===== src/rtl/alu_issue_stage.sv =====
// ID-stage decode for the integer ALU subset, the ID/EX pipeline register with stall/flush,
// and the EX-stage forwarding muxes that present SrcA/SrcB/ALUControl to the ALU.
module alu_issue_stage #(
   parameter int XLEN   = 32,
   parameter int REG_AW = 5
) (
   input  logic              clk,
   input  logic              rst_n,
   input  logic [31:0]       instr_d,
   input  logic              valid_d,
   input  logic [XLEN-1:0]   rd1_d,
   input  logic [XLEN-1:0]   rd2_d,
   input  logic [XLEN-1:0]   imm_ext_d,
   input  logic              stall_e,
   input  logic              flush_e,
   input  logic [1:0]        forward_a_e,
   input  logic [1:0]        forward_b_e,
   input  logic [XLEN-1:0]   alu_result_m,
   input  logic [XLEN-1:0]   result_w,
   output logic [XLEN-1:0]   src_a_e,
   output logic [XLEN-1:0]   src_b_e,
   output logic [XLEN-1:0]   write_data_e,
   output logic [2:0]        alu_control_e,
   output logic [REG_AW-1:0] rd_e,
   output logic [REG_AW-1:0] rs1_e,
   output logic [REG_AW-1:0] rs2_e,
   output logic              reg_write_e,
   output logic              mem_write_e,
   output logic              result_src_e,
   output logic              branch_e,
   output logic              illegal_e,
   output logic              valid_e
);

   typedef enum logic [2:0] {
      ALU_ADD = 3'b000,
      ALU_SUB = 3'b001,
      ALU_AND = 3'b010,
      ALU_OR  = 3'b011,
      ALU_SLT = 3'b101
   } alu_op_e;

   localparam logic [6:0] OP_LOAD   = 7'b0000011;
   localparam logic [6:0] OP_STORE  = 7'b0100011;
   localparam logic [6:0] OP_BRANCH = 7'b1100011;
   localparam logic [6:0] OP_REG    = 7'b0110011;
   localparam logic [6:0] OP_IMM    = 7'b0010011;

   typedef struct packed {
      logic              valid;
      logic              reg_write;
      logic              mem_write;
      logic              result_src;
      logic              branch;
      logic              illegal;
      logic              alu_src;
      logic [2:0]        alu_control;
      logic [XLEN-1:0]   rd1;
      logic [XLEN-1:0]   rd2;
      logic [XLEN-1:0]   imm;
      logic [REG_AW-1:0] rs1;
      logic [REG_AW-1:0] rs2;
      logic [REG_AW-1:0] rd;
   } idex_t;

   logic [6:0] opcode;
   logic [2:0] funct3;
   logic       funct7_b5;
   logic       unused_instr_bits;

   assign opcode            = instr_d[6:0];
   assign funct3            = instr_d[14:12];
   assign funct7_b5         = instr_d[30];
   assign unused_instr_bits = ^{instr_d[31], instr_d[29:25]};

   alu_op_e dec_alu;
   logic    dec_alu_src;
   logic    dec_reg_write;
   logic    dec_mem_write;
   logic    dec_result_src;
   logic    dec_branch;
   logic    dec_illegal;

   always_comb begin
      dec_alu        = ALU_ADD;
      dec_alu_src    = 1'b0;
      dec_reg_write  = 1'b0;
      dec_mem_write  = 1'b0;
      dec_result_src = 1'b0;
      dec_branch     = 1'b0;
      dec_illegal    = 1'b0;
      case (opcode)
         OP_LOAD: begin
            if (funct3 == 3'b010) begin
               dec_alu_src    = 1'b1;
               dec_reg_write  = 1'b1;
               dec_result_src = 1'b1;
            end else begin
               dec_illegal = 1'b1;
            end
         end
         OP_STORE: begin
            if (funct3 == 3'b010) begin
               dec_alu_src   = 1'b1;
               dec_mem_write = 1'b1;
            end else begin
               dec_illegal = 1'b1;
            end
         end
         OP_BRANCH: begin
            if (funct3 == 3'b000) begin
               dec_alu    = ALU_SUB;
               dec_branch = 1'b1;
            end else begin
               dec_illegal = 1'b1;
            end
         end
         OP_REG, OP_IMM: begin
            // funct7 bit 5 only selects SUB for register-register forms; addi ignores it
            case (funct3)
               3'b000:  dec_alu = (opcode == OP_REG && funct7_b5) ? ALU_SUB : ALU_ADD;
               3'b010:  dec_alu = ALU_SLT;
               3'b110:  dec_alu = ALU_OR;
               3'b111:  dec_alu = ALU_AND;
               default: dec_illegal = 1'b1;
            endcase
            if (!dec_illegal) begin
               dec_reg_write = 1'b1;
               dec_alu_src   = (opcode == OP_IMM);
            end
         end
         default: dec_illegal = 1'b1;
      endcase
   end

   idex_t capture;
   idex_t idex;

   // A non-valid slot still carries its operands, but none of its control may act.
   always_comb begin
      capture             = '0;
      capture.valid       = valid_d;
      capture.reg_write   = dec_reg_write  & valid_d;
      capture.mem_write   = dec_mem_write  & valid_d;
      capture.result_src  = dec_result_src & valid_d;
      capture.branch      = dec_branch     & valid_d;
      capture.illegal     = dec_illegal    & valid_d;
      capture.alu_src     = dec_alu_src    & valid_d;
      capture.alu_control = valid_d ? dec_alu : ALU_ADD;
      capture.rd1         = rd1_d;
      capture.rd2         = rd2_d;
      capture.imm         = imm_ext_d;
      capture.rs1         = instr_d[19:15];
      capture.rs2         = instr_d[24:20];
      capture.rd          = instr_d[11:7];
   end

   always_ff @(posedge clk) begin
      if (!rst_n) begin
         idex <= '0;
      end else if (flush_e) begin
         idex <= '0;
      end else if (!stall_e) begin
         idex <= capture;
      end
   end

   logic [XLEN-1:0] rd2_fwd;

   // Forward code 11 is reserved and falls back to the register value.
   always_comb begin
      case (forward_a_e)
         2'b10:   src_a_e = alu_result_m;
         2'b01:   src_a_e = result_w;
         default: src_a_e = idex.rd1;
      endcase
      case (forward_b_e)
         2'b10:   rd2_fwd = alu_result_m;
         2'b01:   rd2_fwd = result_w;
         default: rd2_fwd = idex.rd2;
      endcase
   end

   assign src_b_e       = idex.alu_src ? idex.imm : rd2_fwd;
   assign write_data_e  = rd2_fwd;
   assign alu_control_e = idex.alu_control;
   assign rd_e          = idex.rd;
   assign rs1_e         = idex.rs1;
   assign rs2_e         = idex.rs2;
   assign reg_write_e   = idex.reg_write;
   assign mem_write_e   = idex.mem_write;
   assign result_src_e  = idex.result_src;
   assign branch_e      = idex.branch;
   assign illegal_e     = idex.illegal;
   assign valid_e       = idex.valid;

endmodule

===== config.mk =====
export PLATFORM = ihp-sg13g2
export DESIGN_NAME = alu_issue_stage
export DESIGN_NICKNAME = d
export VERILOG_FILES = /design/src/rtl/alu_issue_stage.sv
export SDC_FILE = /design/constraint.sdc
export NUM_CORES = 1
export LEC_CHECK = 0
export BUFFER_PORTS_ARGS = -buffer_cell sg13g2_buf_4
export CORE_MARGIN = 20
export CORE_UTILIZATION = 30
export DETAILED_ROUTE_END_ITERATION = 7
export PLACE_DENSITY = 0.59
export SLEW_MARGIN = 10
export SYNTH_ARGS = -nofsm -noshare
export SYNTH_HDL_FRONTEND = slang
export SYNTH_SLANG_ARGS = --single-unit

===== constraint.sdc =====
create_clock -name clk -period 0.9 [get_ports clk]
set_input_delay 0.09 -clock clk [delete_from_list [all_inputs] [get_ports clk]]
set_output_delay 0.09 -clock clk [all_outputs]
set_load 0.005 [all_outputs]

== After elaboration in Yosys (flattened, before gate mapping) ==
Cells that the tools add are included.
Operators by class
  equality and inequality tests: 12
  muxes and demuxes: 22
  bitwise logic cells: 7
  reduce and logical (&&, ||, !) cells: 6
Operators by type and width (count)
  32-bit one-hot mux with 2 select lines: 2
  32-bit two-way mux: 1
  7-bit by 6-bit == test with 1-bit output, second input constant: 2
  1-bit two-way mux: 13
  3-bit one-hot mux with 4 select lines: 1
  7-bit by 2-bit == test with 1-bit output, second input constant: 1
  7-bit by 5-bit == test with 1-bit output, second input constant: 1
  7-bit == test, second input constant: 1
  1-bit bitwise AND: 6
  3-bit == test, second input constant: 2
  3-bit one-hot mux with 2 select lines: 1
  2-bit OR reduction: 3
  2-bit by 1-bit == test with 1-bit output, second input constant: 2
  2-bit == test, second input constant: 2
  1-bit one-hot mux with 2 select lines: 2
  4-bit OR reduction: 1
  3-bit by 2-bit == test with 1-bit output, second input constant: 1
  3-bit zero test: 1
  3-bit two-way mux: 1
  1-bit one-hot mux with 3 select lines: 1
  1-bit logical AND: 1
  1-bit NOT: 1
Word-level totals
  bits in registers: 121
  bits of input ports: 201
  word-level logic and storage cells: 61

== Longest topological paths before layout ==
Gate-level depths: netlist of run 1.
  depth in word-level cells: 7
  mapped depth: 7
  mapped depth without buffers: 5

== Worst setup path after synthesis of run 1 ==
No wires, ideal clock.
  path type: input to output
  from: input port forward_b_e[1]
  to: output port src_b_e[10]
  arrival time: 700 ps
  required time: 810 ps
  slack: 110 ps
  cell stages on the path: 7
  buffers on the path: 2
  cell sequence: nor2b_1 -> buf_2 -> nor2_2 -> buf_8 -> nand2_1 -> nand2_1 -> mux2_1
On the way
  cells in the longest elaborated chain, start to end: 3
  elaborated cells on any way between the ends: 4
  those cells by class: 2 x eq/ne; 2 x mux
RTL lines
  start, declared: RTL line 17  | input logic [1:0] forward_b_e,
  2-bit by 1-bit == test with 1-bit output or 2-bit == test (tied branches): RTL line 177  | case (forward_b_e)
  32-bit one-hot mux with 2 select lines (*): RTL line 177
  named net write_data_e[10]: RTL line 22  | output logic [XLEN-1:0] write_data_e,
  32-bit two-way mux (*): RTL line 184  | assign src_b_e = idex.alu_src ? idex.imm : rd2_fwd;
  end, declared: RTL line 21  | output logic [XLEN-1:0] src_b_e,
Mark *: on every way through the listed nets, which the timed path passes. The rest lies on a longest branch.

== Final worst setup path of run 1 ==
  from: register idex[114] in the netlist's numbering
  to: output port src_b_e[6]
On the way
  cells in the longest elaborated chain, start to end: 1
RTL lines
  start, declared: RTL line 137  | idex_t idex;
  start signal, assigned: RTL line 164  | idex <= capture;
  32-bit two-way mux: RTL line 184
Every way passes these cells.

==> results.txt, run 1 <==
* P&R area growth vs syn: 95.23%
* Setup ws final: -0.1961 ns
- At the end of routability-driven placement, the weighted congestion stood at around 0.58.
- For this design the static power due to leakage is approximately 1200 nW.
- Vias/cell: 5.129
- After Yosys synthesis, and, or, nand and nor cells account for 21.81% of the synthesized area.
- The checks that failed: max-fanout violations, negative setup slack.
- Final non-filler cell area: about 24000 um2
* Count of antenna diodes in the layout: 0
- End of the worst register-to-register path: alu_control_e[1]$_SDFFE_PP0N_
- The startpoint identified for the worst hold timing path is rst_n.
- After synthesis, the largest area contributor takes up between 40% and 50% of total cell area.
- Along the worst path, the maximum fanout reaches 8.
- At the worst endpoint, the arrival time is between 1 and 1.5 ns.
- After detailed routing, the average wire length per cell comes to between 20 and 30 um.
- Fraction of final layout cells with drive strength greater than 1: about two fifths
- The worst register-to-register path has a depth of 3.
- Startpoint class of the critical path: flip-flop
- Summing the areas of all xor and xnor instances in the mapped netlist gives 0% of the synthesized area.
* Count of warnings emitted by yosys: 1
* Detailed router's first-iteration violation count: roughly 430
- Across all layers, the routed design uses just over 8000 vias.
- The worst setup path is captured at a primary output.
- The cell sitting at the root of the clock tree is a buf_8.
- The path class of the tightest hold or removal check is primary input to flip-flop.
- Cell types with the largest area share after synthesis: dfrbpq_1, nand2_1, a21oi_1
- In this run the remaining antenna-violating nets after routing total 0.
- Max Cap Viol: 0
- Metal3 WL: 19220 um
- Complex-gate fraction of the synthesized area: approximately 17%
- The number of max-fanout violations in the final report came to 1.
* Metal2 wire length: about 22000 um
- The mapped netlist covers 12260 um2.
* Final setup violation count: 57
- After synthesis, the largest family of logic cells by area is simple AND/OR/NAND/NOR gates.
- Slew at the pin closest to its max-slew limit: slightly above 0.2 ns
- Number of well taps: 0
* Leading cell types by count after synthesis: nand2_1, dfrbpq_1, a21oi_1
- Startpoint of the most critical register-to-register path: alu_control_e[1]$_SDFFE_PP0N_
- Height of the die: roughly 240 um
* Power Density: 742.2 nW/um2
* First-pass GRT wire length: approximately 60000 um
- Final number of hold-violating endpoints: 0
- Clock insertion delay at the later pin of the skew report: between 0.3 and 0.4 ns
- Overall global routing resource usage: a little under a tenth
- Clock transition at the register clock pins on the worst setup and hold paths after CTS: roughly 0.02 ns
- The initial utilization of the core area, before any placement, comes to a little under a third.
- Achievable clock frequency: about 910 MHz
* Share of synthesized area spent on multiplexers: approximately 4.9%
- Metal4 track demand over resource: 0%
* Number of design rule violations left after detail routing: 0
- Number of cells on the worst hold path: 4
* Share of the cycle needed by the critical path after routing: 121.8%
- The finished layout holds 1572 standard cells, fillers aside.
- In the detailed route, the total length drawn on Metal4 is between 900 and 1000 um.
- The max-slew violation total from the final report was 0.
- Of all cell types, the one taking the most synthesized area is dfrbpq_1.
- Number of buffer cells added on primary ports: 314
- Clock tree skew after final layout: 0 ns
- Number of different library cells in the post-synthesis netlist: 26
- Dividing the synthesized area by the synthesized cell count gives 14.86 um2.
- Cell count after synthesis: 825
* Placement Rows: 52
* Width of the die: 242.1 um
- The via count of the first global-routing pass came to roughly 8300.
- Required time reported for the critical path endpoint: 0.81 ns
- The path with the worst hold slack has its endpoint at illegal_e$_SDFFE_PP0N_.
- The clock net in this run drives a total of approximately 120 sinks.
- In this run the cell area measured after placement is approximately 19000 um2.
- During I/O placement, the number of pins put on the boundary was around 320.
- Yosys instantiated no cell more often than nand2_1.
* GRT Metal3 Usage: around 15%
- Maximum number of buffers from clock root to sink: 3
- Number of optimization iterations in the first detailed-route pass: 4
- Post-route total power: between 0.015 and 0.02 W
- Part of the Yosys area used for sequential elements: approximately half
- Headroom to the max-slew limit came out at approximately nine tenths.
- Busiest layer in global routing: Metal2
- Half-perimeter wire length after placement: 32570 um
- Global routing finished with a remaining overflow of 0.
* Final period demand of the worst path: 1.096 ns
- # placed instances: roughly 1300
* Run status: finished with violations
* Top FF cell, synth: dfrbpq_1
- For this run, the post-layout net count is roughly 1800.
- Across the VDD grid, the largest voltage drop is about 21 mV.
- Global routing used 22.59% of the available Metal2 tracks.
- Setup repair after global routing could not meet its margin everywhere.
- Worst Setup Path Type: flip-flop to primary output
* DIE AREA: about 59000 um2
- TritonCTS buffer count: roughly 50
- Counting flops and latches in the post-synthesis netlist gives roughly 120.
- Worst-case hold slack: roughly 0.035 ns
- Placement Setup Slack: -0.2754 ns
- Entering global routing, the biggest net connects 17 pins.
- In this run the number of H-tree levels came out at 5.
- Clock tree from TritonCTS: built
- Initial antenna violation count: 0
- The total area inside the core boundary comes to 39630 um2.
- The worst register-to-register path has a setup slack of about 0.03 ns.
* Drt total wl: approximately 42000 um
-- cells by family after synthesis --
logic type             count (synthesis)
multiplexers                          33
flip-flops                           121
buffers and inverters                123
other                                  1
AND/OR/NAND/NOR                      327
AO/OA/AOI/OAI                        220
-- critical path: stages (launching register included) --
cell      delay (ns)
dfrbpq_2        0.20
buf_8           0.10
buf_16          0.08
mux2_1          0.17
buf_4           0.09
-- timing repair --
action,4_1_cts,5_1_grt
setup buffers,44,27
endpoints found under the setup margin,96,98
pin swaps,38,40
hold buffers,120,0
gates resized for setup,157,78
hold endpoints to repair,118,0
-- sequential cells by signal (all words and copies together), names as in the netlist --
register       count
alu_control_e      3
branch_e           1
idex              97
illegal_e          1
mem_write_e        1
rd_e               5
reg_write_e        1
result_src_e       1
rs1_e              5
rs2_e              5
valid_e            1
-- cell type report --
cell class / count / area [um2]
Clock buffer: 49 / 1504
Clock inverter: 7 / 38.10
Fill cell: 2029 / 15700
Inverter: 36 / 254.0
Multi-Input combinational cell: 580 / 5645
Sequential cell: 121 / 6017
Tie cell: 121 / 878.2
Timing Repair Buffer: 658 / 9593
-- stage by stage --
step / utilization [%] / setup TNS (ns)
after floorplan: - / 0
after global placement: 47.48 / -15.87
after detailed placement: 47.50 / -15.22
after CTS: 58.97 / -7.143
after global routing: 60.38 / -10.90
final: 60.38 / -5.995
-- layout by cell type (no fill, tap or decap), types with 5 or more instances in the layout --
cell type      count
a21oi_1          119
a22oi_1           65
buf_1            112
buf_16            27
buf_2             52
buf_4            299
buf_8             97
dfrbpq_1          72
dfrbpq_2          49
dlygate4sd3_1    120
inv_1             15
inv_2             26
mux2_1            33
nand2_1          117
nand2_2           62
nand2b_1         114
nand3_1            5
nor3_1             6
o21ai_1           33
tiehi            121
-- where the power goes --
part / total (W) / switching, W / internal [W]
Clock: 0.00742 / 0.00214 / 0.00528
Combinational: 0.00277 / 0.00101 / 0.00176
Sequential: 0.00756 / 0.0000613 / 0.00750
Total: 0.0178 / 0.00321 / 0.0145
-- routing by layer --
| layer | part of all wire [%] | up-vias |
|---|---|---|
| Metal1 | - | 4223 |
| Metal2 | 52 | 3681 |
| Metal3 | 45 | 159 |
| Metal4 | 2.2 | 0 |
| Metal5 | 0 | - |
-- worst max-delay path by stage --
stage / start / end / slack [ns] / depth (start not counted)
3_3_place_gp: forward_b_e[1] / write_data_e[31] / -0.30 / 8
5_1_grt: idex[114]$_SDFFE_PP0N_ / src_b_e[12] / -0.26 / 4
4_1_cts: idex[114]$_SDFFE_PP0N_ / src_b_e[10] / -0.23 / 4
2_1_floorplan: forward_b_e[1] / src_b_e[10] / 0.11 / 7
6_report: idex[114]$_SDFFE_PP0N_ / src_b_e[6] / -0.20 / 4
3_5_place_dp: forward_b_e[1] / write_data_e[31] / -0.28 / 8
No activity file was read; power rests on OpenSTA's default activity.
==> run 2: changes to the inputs <==
--- a/config.mk
+++ b/config.mk
@@ -6,9 +6,10 @@
 export NUM_CORES = 1
 export LEC_CHECK = 0
 export BUFFER_PORTS_ARGS = -buffer_cell sg13g2_buf_4
-export CORE_MARGIN = 20
+export CORE_ASPECT_RATIO = 1.25
 export CORE_UTILIZATION = 30
 export DETAILED_ROUTE_END_ITERATION = 7
+export GPL_TIMING_DRIVEN = 0
 export PLACE_DENSITY = 0.59
 export SLEW_MARGIN = 10
 export SYNTH_ARGS = -nofsm -noshare
==> results.txt, run 2 (same netlist as run 1, synthesis figures left out) <==
* Leakage: around 1300 nW
- The worst pin sits at a relative slew slack of 89.96%.
- WL per Instance: between 30 and 40 um
- Number of cells on the worst hold path: 4
- The root buffer cell chosen for the clock tree is buf_8.
* TritonCTS buffer count: between 40 and 50
* Startpoint of the most critical setup path: idex[114]$_SDFFE_PP0N_
* Max-fanout violation count: 1
- GRT Metal3 Usage: approximately 16%
* Power Density: 761.8 nW/um2
- Once layout is complete, the utilization of the core stands at between 50 and 60%.
- ~320 I/O pins were placed.
* Final non-filler cell area: ~23000 um2
* Maximum number of buffers from clock root to sink: 3
- For this block, the routed nets add up to 45950 um of wire.
- Top library cells by usage in the layout, fill and taps aside: buf_4, nand2_1, dlygate4sd3_1
* Worst-case hold slack: between 0.02 and 0.025 ns
- Crit path to: src_b_e[4]
- STA classifies the critical path startpoint as a flip-flop.
* Metal4 track demand over resource: less than 1%
- Final number of hold-violating endpoints: 0
- Data on the critical path arrives at its endpoint at between 1 and 1.5 ns.
- Cells with a size suffix above 1 make up around 34% of the layout.
* Number of flip-flops in the largest register: between 90 and 100
* Achievable clock frequency: roughly 850 MHz
- The net count of the finished layout is ~1700.
- Across the run, the number of max-cap violations was 0.
* Setup ws final: -0.2762 ns
* Final period demand of the worst path: around 1.2 ns
- Count of fill cells added during filler insertion: between 2000 and 2500
* Critical Path Max Stage Delay: approximately 0.26 ns
- Failing checks: max-fanout violations, negative setup slack
* Number of clock sinks: 121
- Counting cells, the worst reg-to-reg path comes to 4.
- Via count: between 8000 and 9000
* DIE AREA: 56320 um2
- Metal4 wire length: 2017 um
- Number of levels in the clock H-tree: 5
* Slew at the pin closest to its max-slew limit: ~0.25 ns
- Timing analysis after detailed placement gives a worst setup slack of -0.6012 ns.
* Series of cell instances along the critical path: buf_8 -> buf_16 -> mux2_1 -> buf_4
* Setup repair after global routing missed its margin: yes
- Clock latency on the worst-skew pair, taken at its later pin, is around 0.37 ns.
* Clock tree skew after final layout: 0 ns
- Type of the worst min-delay path: primary input to flip-flop
- Worst Setup Path Type: flip-flop to primary output
- The number of placed instances, taps included, is ~1300.
- For this run the aggregate overflow at the end of global routing stands at 0.
- The detailed router finished its first iteration with 437 violations.
* Number of optimization iterations in the first detailed-route pass: 5
- Via count of the first global-routing pass: about 8600
- In the routed design, unresolved DRC markers number 0.
- The worst setup path is captured at a primary output.
- Peak VDD IR: ~13 mV
- Global routing used 26.31% of the available Metal2 tracks.
- Busiest layer in global routing: Metal2
* Register-to-register path setup slack: approximately 0.14 ns
- Vias/cell: 5.337
* Share of the cycle needed by the critical path after routing: 130.7%
- Metal2 wire length: approximately 24000 um
* Clock tree from TritonCTS: built
* Run status: finished with violations
* Final setup violation count: 90
- Number of buffer cells added on primary ports: between 300 and 400
* Area taken by multi-input logic gates: 5621 um2
* Final Slew Violations: 0
- Entering global routing, the biggest net connects 17 pins.
* Number of well taps: 0
* Startpoint of the most critical register-to-register path: idex[114]$_SDFFE_PP0N_
- Global routing consumed, over all layers together, a little over a tenth of the routing resources.
* Required time reported for the critical path endpoint: about 0.81 ns
- P&R area growth vs syn: 89.39%
- End of the worst register-to-register path: idex[114]$_SDFFE_PP0N_
- Worst-path maximum fanout: 8
* Metal3 WL: 19580 um
* Half-perimeter wire length after placement: 36150 um
- The finished layout holds ~1500 standard cells, fillers aside.
* Post-place instance area: 18090 um2
- Core box area: slightly above 40000 um2
- Count of antenna diodes in the layout: 0
- Clock-pin slew was measured on the worst setup and hold paths at ~0.020 ns.
- The die is roughly 260 um tall.
- GPL Wtd Cong: roughly 0.57
- Reg area: ~5900 um2
- The count of nets left with antenna violations once routing finished came out at 0.
- The initial antenna violation count came to 0.
- For this design, the slowest cell found on the critical path is dfrbpq_2.
* First-pass GRT wire length: 66260 um
* Placement Rows: about 60
* Width of the die: approximately 220 um
- Initial standard-cell utilization of the core: 30.45%
- Largest register by flop count: idex
- Most common cell after layout, fill and taps aside: buf_4
-- run 2: changes by cell type in the layout (fill, tap and decap cells not counted), moves of 2 or more --
| cell | change |
|---|---|
| dlygate4sd3_1 | +2 |
| dfrbpq_1 | +44 |
| dfrbpq_2 | -44 |
| buf_4 | +11 |
| nand2_1 | +6 |
| buf_16 | +7 |
| inv_2 | -26 |
| buf_8 | -32 |
| inv_4 | -2 |
| buf_1 | -24 |
| nand2_2 | -6 |
| buf_2 | -15 |
| inv_1 | +28 |
-- run 2: how the worst min path moves through the flow --
stage	startpoint	to	slack, ns
6_report	instr_d[14]	reg_write_e$_SDFFE_PP0N_	0.02
3_5_place_dp	rd1_d[20]	idex[99]$_SDFFE_PP0N_	0.27
3_3_place_gp	imm_ext_d[14]	idex[29]$_SDFFE_PP0N_	0.27
4_1_cts	instr_d[14]	reg_write_e$_SDFFE_PP0N_	0.004
2_1_floorplan	instr_d[13]	alu_control_e[2]$_SDFFE_PP0N_	0.20
5_1_grt	instr_d[14]	reg_write_e$_SDFFE_PP0N_	0.005
-- run 2: repair_timing --
| action | 4_1_cts | 5_1_grt |
|---|---|---|
| setup buffers | 23 | 8 |
| pin swaps | 16 | 21 |
| endpoints found under the hold margin | 118 | 0 |
| endpoints found under the setup margin | 186 | 170 |
| resized for setup | 175 | 35 |
| hold buffers | 122 | 0 |
-- run 2: layer usage --
metal | vias to the layer above | part of all wire (%)
Metal3 | 192 | 43
Metal5 | - | 0.063
Metal1 | 4124 | -
Metal4 | 2 | 4.4
Metal2 | 3800 | 53
-- run 2: layout make-up --
type,instances,share of cell area (%)
tie,121,3.783
clock inverter,7,0.1642
clock buffer,49,6.480
inverter,36,0.8442
multi-input combinational,580,24.22
sequential,121,25.58
buffer,82,3.971
timing repair buffer,525,34.96
-- run 2: report_power, final --
group	internal [W]	total, W	switching (W)
combinational	0.00164	0.00268	0.00104
sequential	0.00748	0.00753	0.0000534
clock	0.00528	0.00747	0.00219
total	0.0144	0.0177	0.00328
-- run 2: critical path, delay by kind of cell (launching register included) --
family / cells / cell delay (ns)
buf+inv: 3 / 0.29
flops: 1 / 0.26
mux: 1 / 0.17
-- run 2: stage by stage --
stage          total power [W]  TNS (ns)
3_3_place_gp          0.009467    -27.69
2_1_floorplan         0.008271         0
4_1_cts                0.01771    -13.46
6_report               0.01768    -12.08
5_1_grt                0.01825    -17.53
3_5_place_dp          0.009561    -87.62
==> run 3: changes to the inputs <==
--- a/config.mk
+++ b/config.mk
@@ -5,7 +5,8 @@
 export SDC_FILE = /design/constraint.sdc
 export NUM_CORES = 1
 export LEC_CHECK = 0
-export BUFFER_PORTS_ARGS = -buffer_cell sg13g2_buf_4
+export ABC_AREA = 1
+export BUFFER_PORTS_ARGS = -buffer_cell sg13g2_buf_2
 export CORE_ASPECT_RATIO = 1.25
 export CORE_UTILIZATION = 30
 export DETAILED_ROUTE_END_ITERATION = 7
==> results.txt, run 3 <==
- Mean area per synthesized cell: ~15 um2
* Clock transition at the register clock pins on the worst setup and hold paths after CTS: around 0.02 ns
- Cell with the most instances after synthesis: o21ai_1
- The final reports fail on max-fanout violations, negative setup slack.
- The via count of the first global-routing pass came to just over 8000.
- Net switching is between 10% and 20% of the power.
- WP buf/inv: 3
* Hold path startpoint: valid_d
- P&R area growth vs syn: 81.80%
- In this run the power density over the cells is approximately 820 nW/um2.
* Count of fill cells added during filler insertion: 2112
* Cell count after synthesis: 777
- Number of optimization iterations in the first detailed-route pass: 4
* Clock tree skew after final layout: 0 ns
- Number of buffer cells added on primary ports: around 310
* Final period demand of the worst path: about 1.2 ns
- Reg2reg path depth: 9
- Once the floorplan was initialized, standard cells occupied between 30% and 40% of the core.
- Vias/cell: 5.347
- The hold violation total from the final report is 0.
- Total power for the finished layout comes to 0.01753 W.
- The max-slew violation total from the final report was 0.
* Setup ws final: -0.2615 ns
- At the worst endpoint, the required time is about 0.81 ns.
- STA classifies the critical path endpoint as a primary output.
- The later pin in the worst-skew pair is clocked with a latency of about 0.37 ns.
* Number of nets at the end of the flow: 1701
- On the critical path the largest part of the delay comes from buffers and inverters.
- After synthesis, the most frequently instantiated cells are o21ai_1, inv_1, a21oi_1.
- The register with the most flip-flops in the layout has between 90 and 100 of them.
- Via count: 8047
- GPL Wtd Cong: around 0.58
- For this run the aggregate overflow at the end of global routing stands at 0.
- Remaining max-slew budget at the tightest pin: between 90% and 100%
- For the pin with the worst max-slew slack, the measured transition is ~0.24 ns.
- In this run, distinct cell masters in the synthesized netlist total 22.
* Top FF cell, synth: dfrbpq_1
- In this run the worst path has a maximum fanout of 8.
- Maximum number of pins on one net before global-route repair: 17
- # placed instances: between 1000 and 1500
- Number of clock sinks: around 120
- Walking the worst path, the cells encountered are buf_8 -> buf_16 -> mux2_1 -> buf_8.
- Final standard cell utilization of the core: between 50% and 60%
- The detail route stage leaves a number of antenna-violating nets equal to 0.
* Startpoint class of the critical path: flip-flop
- TritonCTS buffer count: between 40 and 50
- For this block, the initial DRC count from the detailed router was 568.
* CTS root buffer: buf_8
- Achievable clock frequency: ~860 MHz
* Core box area: 38730 um2
- The worst path uses 129.1% of the clock period.
* Most common cell after layout, fill and taps aside: buf_2
- Flop and latch count out of synthesis: approximately 120
* Final setup violation count: slightly above 90
- Register-to-register path setup slack: approximately 0.010 ns
- The longest clock path from root to sink contains 3 buffers.
* Number of levels in the clock H-tree: 5
* Fraction of final layout cells with drive strength greater than 1: 34.49%
* Half-perimeter wire length after placement: ~35000 um
* Critical Path Max Stage Delay: 0.25 ns
- P_sw: roughly 0.0034 W
* Width of the die: approximately 210 um
- The number of antenna diodes in the final layout is 0.
- During tapcell insertion the tool placed 0 well taps.
- Worst path arrival time: 1.07 ns
* Number of design rule violations left after detail routing: 0
* DIE AREA: ~54000 um2
* Initial antenna violation count: 0
* Max-fanout violation count: 1
- Clock tree from TritonCTS: built
- Counting flops per register, the top entry is idex.
* Post-Syn Area: approximately 12000 um2
* Leading area contributor after synthesis: dfrbpq_1
- Placement Rows: 58
* Overall global routing resource usage: ~11%
- Fraction of power consumed by the clock network: around 43%
* Run status: finished with violations
- The first global-routing pass estimated 64500 um of wire.
- Worst Setup Path Type: flip-flop to primary output
* Cell types with the largest area share after synthesis: dfrbpq_1, o21ai_1, a21oi_1
- After detailed routing, the average wire length per cell comes to between 30 and 40 um.
* Leakage: roughly 1300 nW
- Along the worst hold path, the cell count comes to 5.
- Counting stages on the worst path, the most repeated cell is buf_8.
- OpenSTA, run right after detailed placement, puts the worst setup slack at -0.5819 ns.
- Across the run, the number of max-cap violations was 0.
- Setup repair after global routing could not meet its margin everywhere.
* Fraction of post-synthesis cell area in the top cell type by area: around half
- Sequential cells account for a little over two fifths of the total power.
- The worst register-to-register path ends at idex[74]$_SDFFE_PP0N_.
- Across the VDD grid, the largest voltage drop is 11.49 mV.
- For this run, the number of Yosys warnings is 1.
* Height of the die: around 260 um
- Wires add up to 45730 um.
- The path class of the tightest hold or removal check is primary input to flip-flop.
- Top library cells by usage in the layout, fill and taps aside: buf_2, o21ai_1, a21oi_1, tiehi
* Critical-path top delay cell: dfrbpq_2
- Sequential cells were found to cover 50.30% of the synthesized design area.
- Hold path endpoint: illegal_e$_SDFFE_PP0N_
* Post-Layout Cell Count: approximately 1500
- In this run the critical register-to-register path is launched from idex[74]$_SDFFE_PP0N_.
- Internal power comes to around 0.014 W.
* Total I/O pin count: 321
* Combinational cell fraction of total power: roughly 14%
run 3: changes by cell type in the layout (fill, tap and decap cells not counted), sizes merged, moves of 2 or more:
cell         previous run  this run
nand2                 179        22
o21ai                  33       179
nand2b                114         2
inv                    43       134
buf                   534       563
nor2                    7        11
nor2b                   7         3
a21oi                 119       122
a221oi                  3         0
dlygate4sd3           122       119
nand3b                  2         0
nor4                    2         0
run 3: how the worst max path moves through the flow:
stage	start	endpoint	slack, ns	depth (start not counted)
2_1_floorplan	idex[114]$_SDFFE_PP0N_	src_b_e[10]	0.11	3
3_3_place_gp	idex[114]$_SDFFE_PP0N_	src_b_e[27]	-0.33	4
3_5_place_dp	rst_n	idex[32]$_SDFFE_PP0N_	-0.58	9
4_1_cts	idex[114]$_SDFFE_PP0N_	src_b_e[0]	-0.30	3
5_1_grt	idex[114]$_SDFFE_PP0N_	src_b_e[3]	-0.35	4
6_report	idex[114]$_SDFFE_PP0N_	src_b_e[27]	-0.26	4
run 3: worst register-to-register path, stage by stage, from the launching register on:
cell      delay (ns)
dfrbpq_1        0.18
inv_2           0.04
buf_1           0.06
buf_2           0.08
buf_8           0.07
buf_8           0.07
buf_1           0.06
buf_1           0.07
buf_2           0.08
a21oi_2         0.07
run 3: power by group through the flow:
stage | Sequential, W | Combinational (W) | Clock [W]
CTS | 0.00759 | 0.00231 | 0.00752
finish | 0.00759 | 0.00247 | 0.00747
floorplan | 0.00762 | 0.000701 | 0
detailed placement | 0.00764 | 0.00168 | 0
global route | 0.00760 | 0.00266 | 0.00782
global placement | 0.00763 | 0.00159 | 0
run 3: kinds of logic after synthesis:
logic type	share of synthesized area, %
muxes	4.927
other	0.06159
DFF	50.30
AOI/OAI and AO/OA	29.06
and+or+nand+nor	3.603
buffers and inverters	12.04
run 3: stage by stage:
step / setup TNS [ns] / cell area, um2 / hold WS, ns
2_1_floorplan: 0 / 12660 / 0.1937
3_3_place_gp: -33.63 / 15500 / 0.2636
3_5_place_dp: -78.76 / 15920 / 0.2660
4_1_cts: -11.55 / 20870 / 0.01301
5_1_grt: -16.10 / 21430 / 0.02638
6_report: -10.60 / 21430 / 0.04055
run 3: what timing repair did:
| action | CTS | global route |
|---|---|---|
| pin swaps | 30 | 25 |
| gates resized for setup | 150 | 63 |
| setup endpoints to repair | 156 | 156 |
| endpoints found under the hold margin | 118 | 0 |
| setup buffers | 51 | 20 |
| hold buffers | 119 | 0 |
run 3: per-layer routing:
layer | share of wire [%] | wire length, um | GRT usage, % | vias up
Metal2 | 54 | 24860 | 28.10 | 3699
Metal4 | 4.1 | 1888 | 0.4138 | 0
Metal3 | 42 | 18980 | 16.11 | 269
Metal1 | - | - | - | 4079
Metal5 | 0 | 0 | 0 | -
run 3: layout make-up:
cell class	instances	area, um2	share of cell area (%)
multi-input cells	447	4465	20.84
inverters	127	796.5	3.717
clock inverters	7	38.10	0.1778
flip-flops and latches	121	5931	27.68
plain buffers	79	1078	5.030
clock buffers	49	1504	7.019
tie cells	121	878.2	4.098
repair buffers	554	6737	31.44
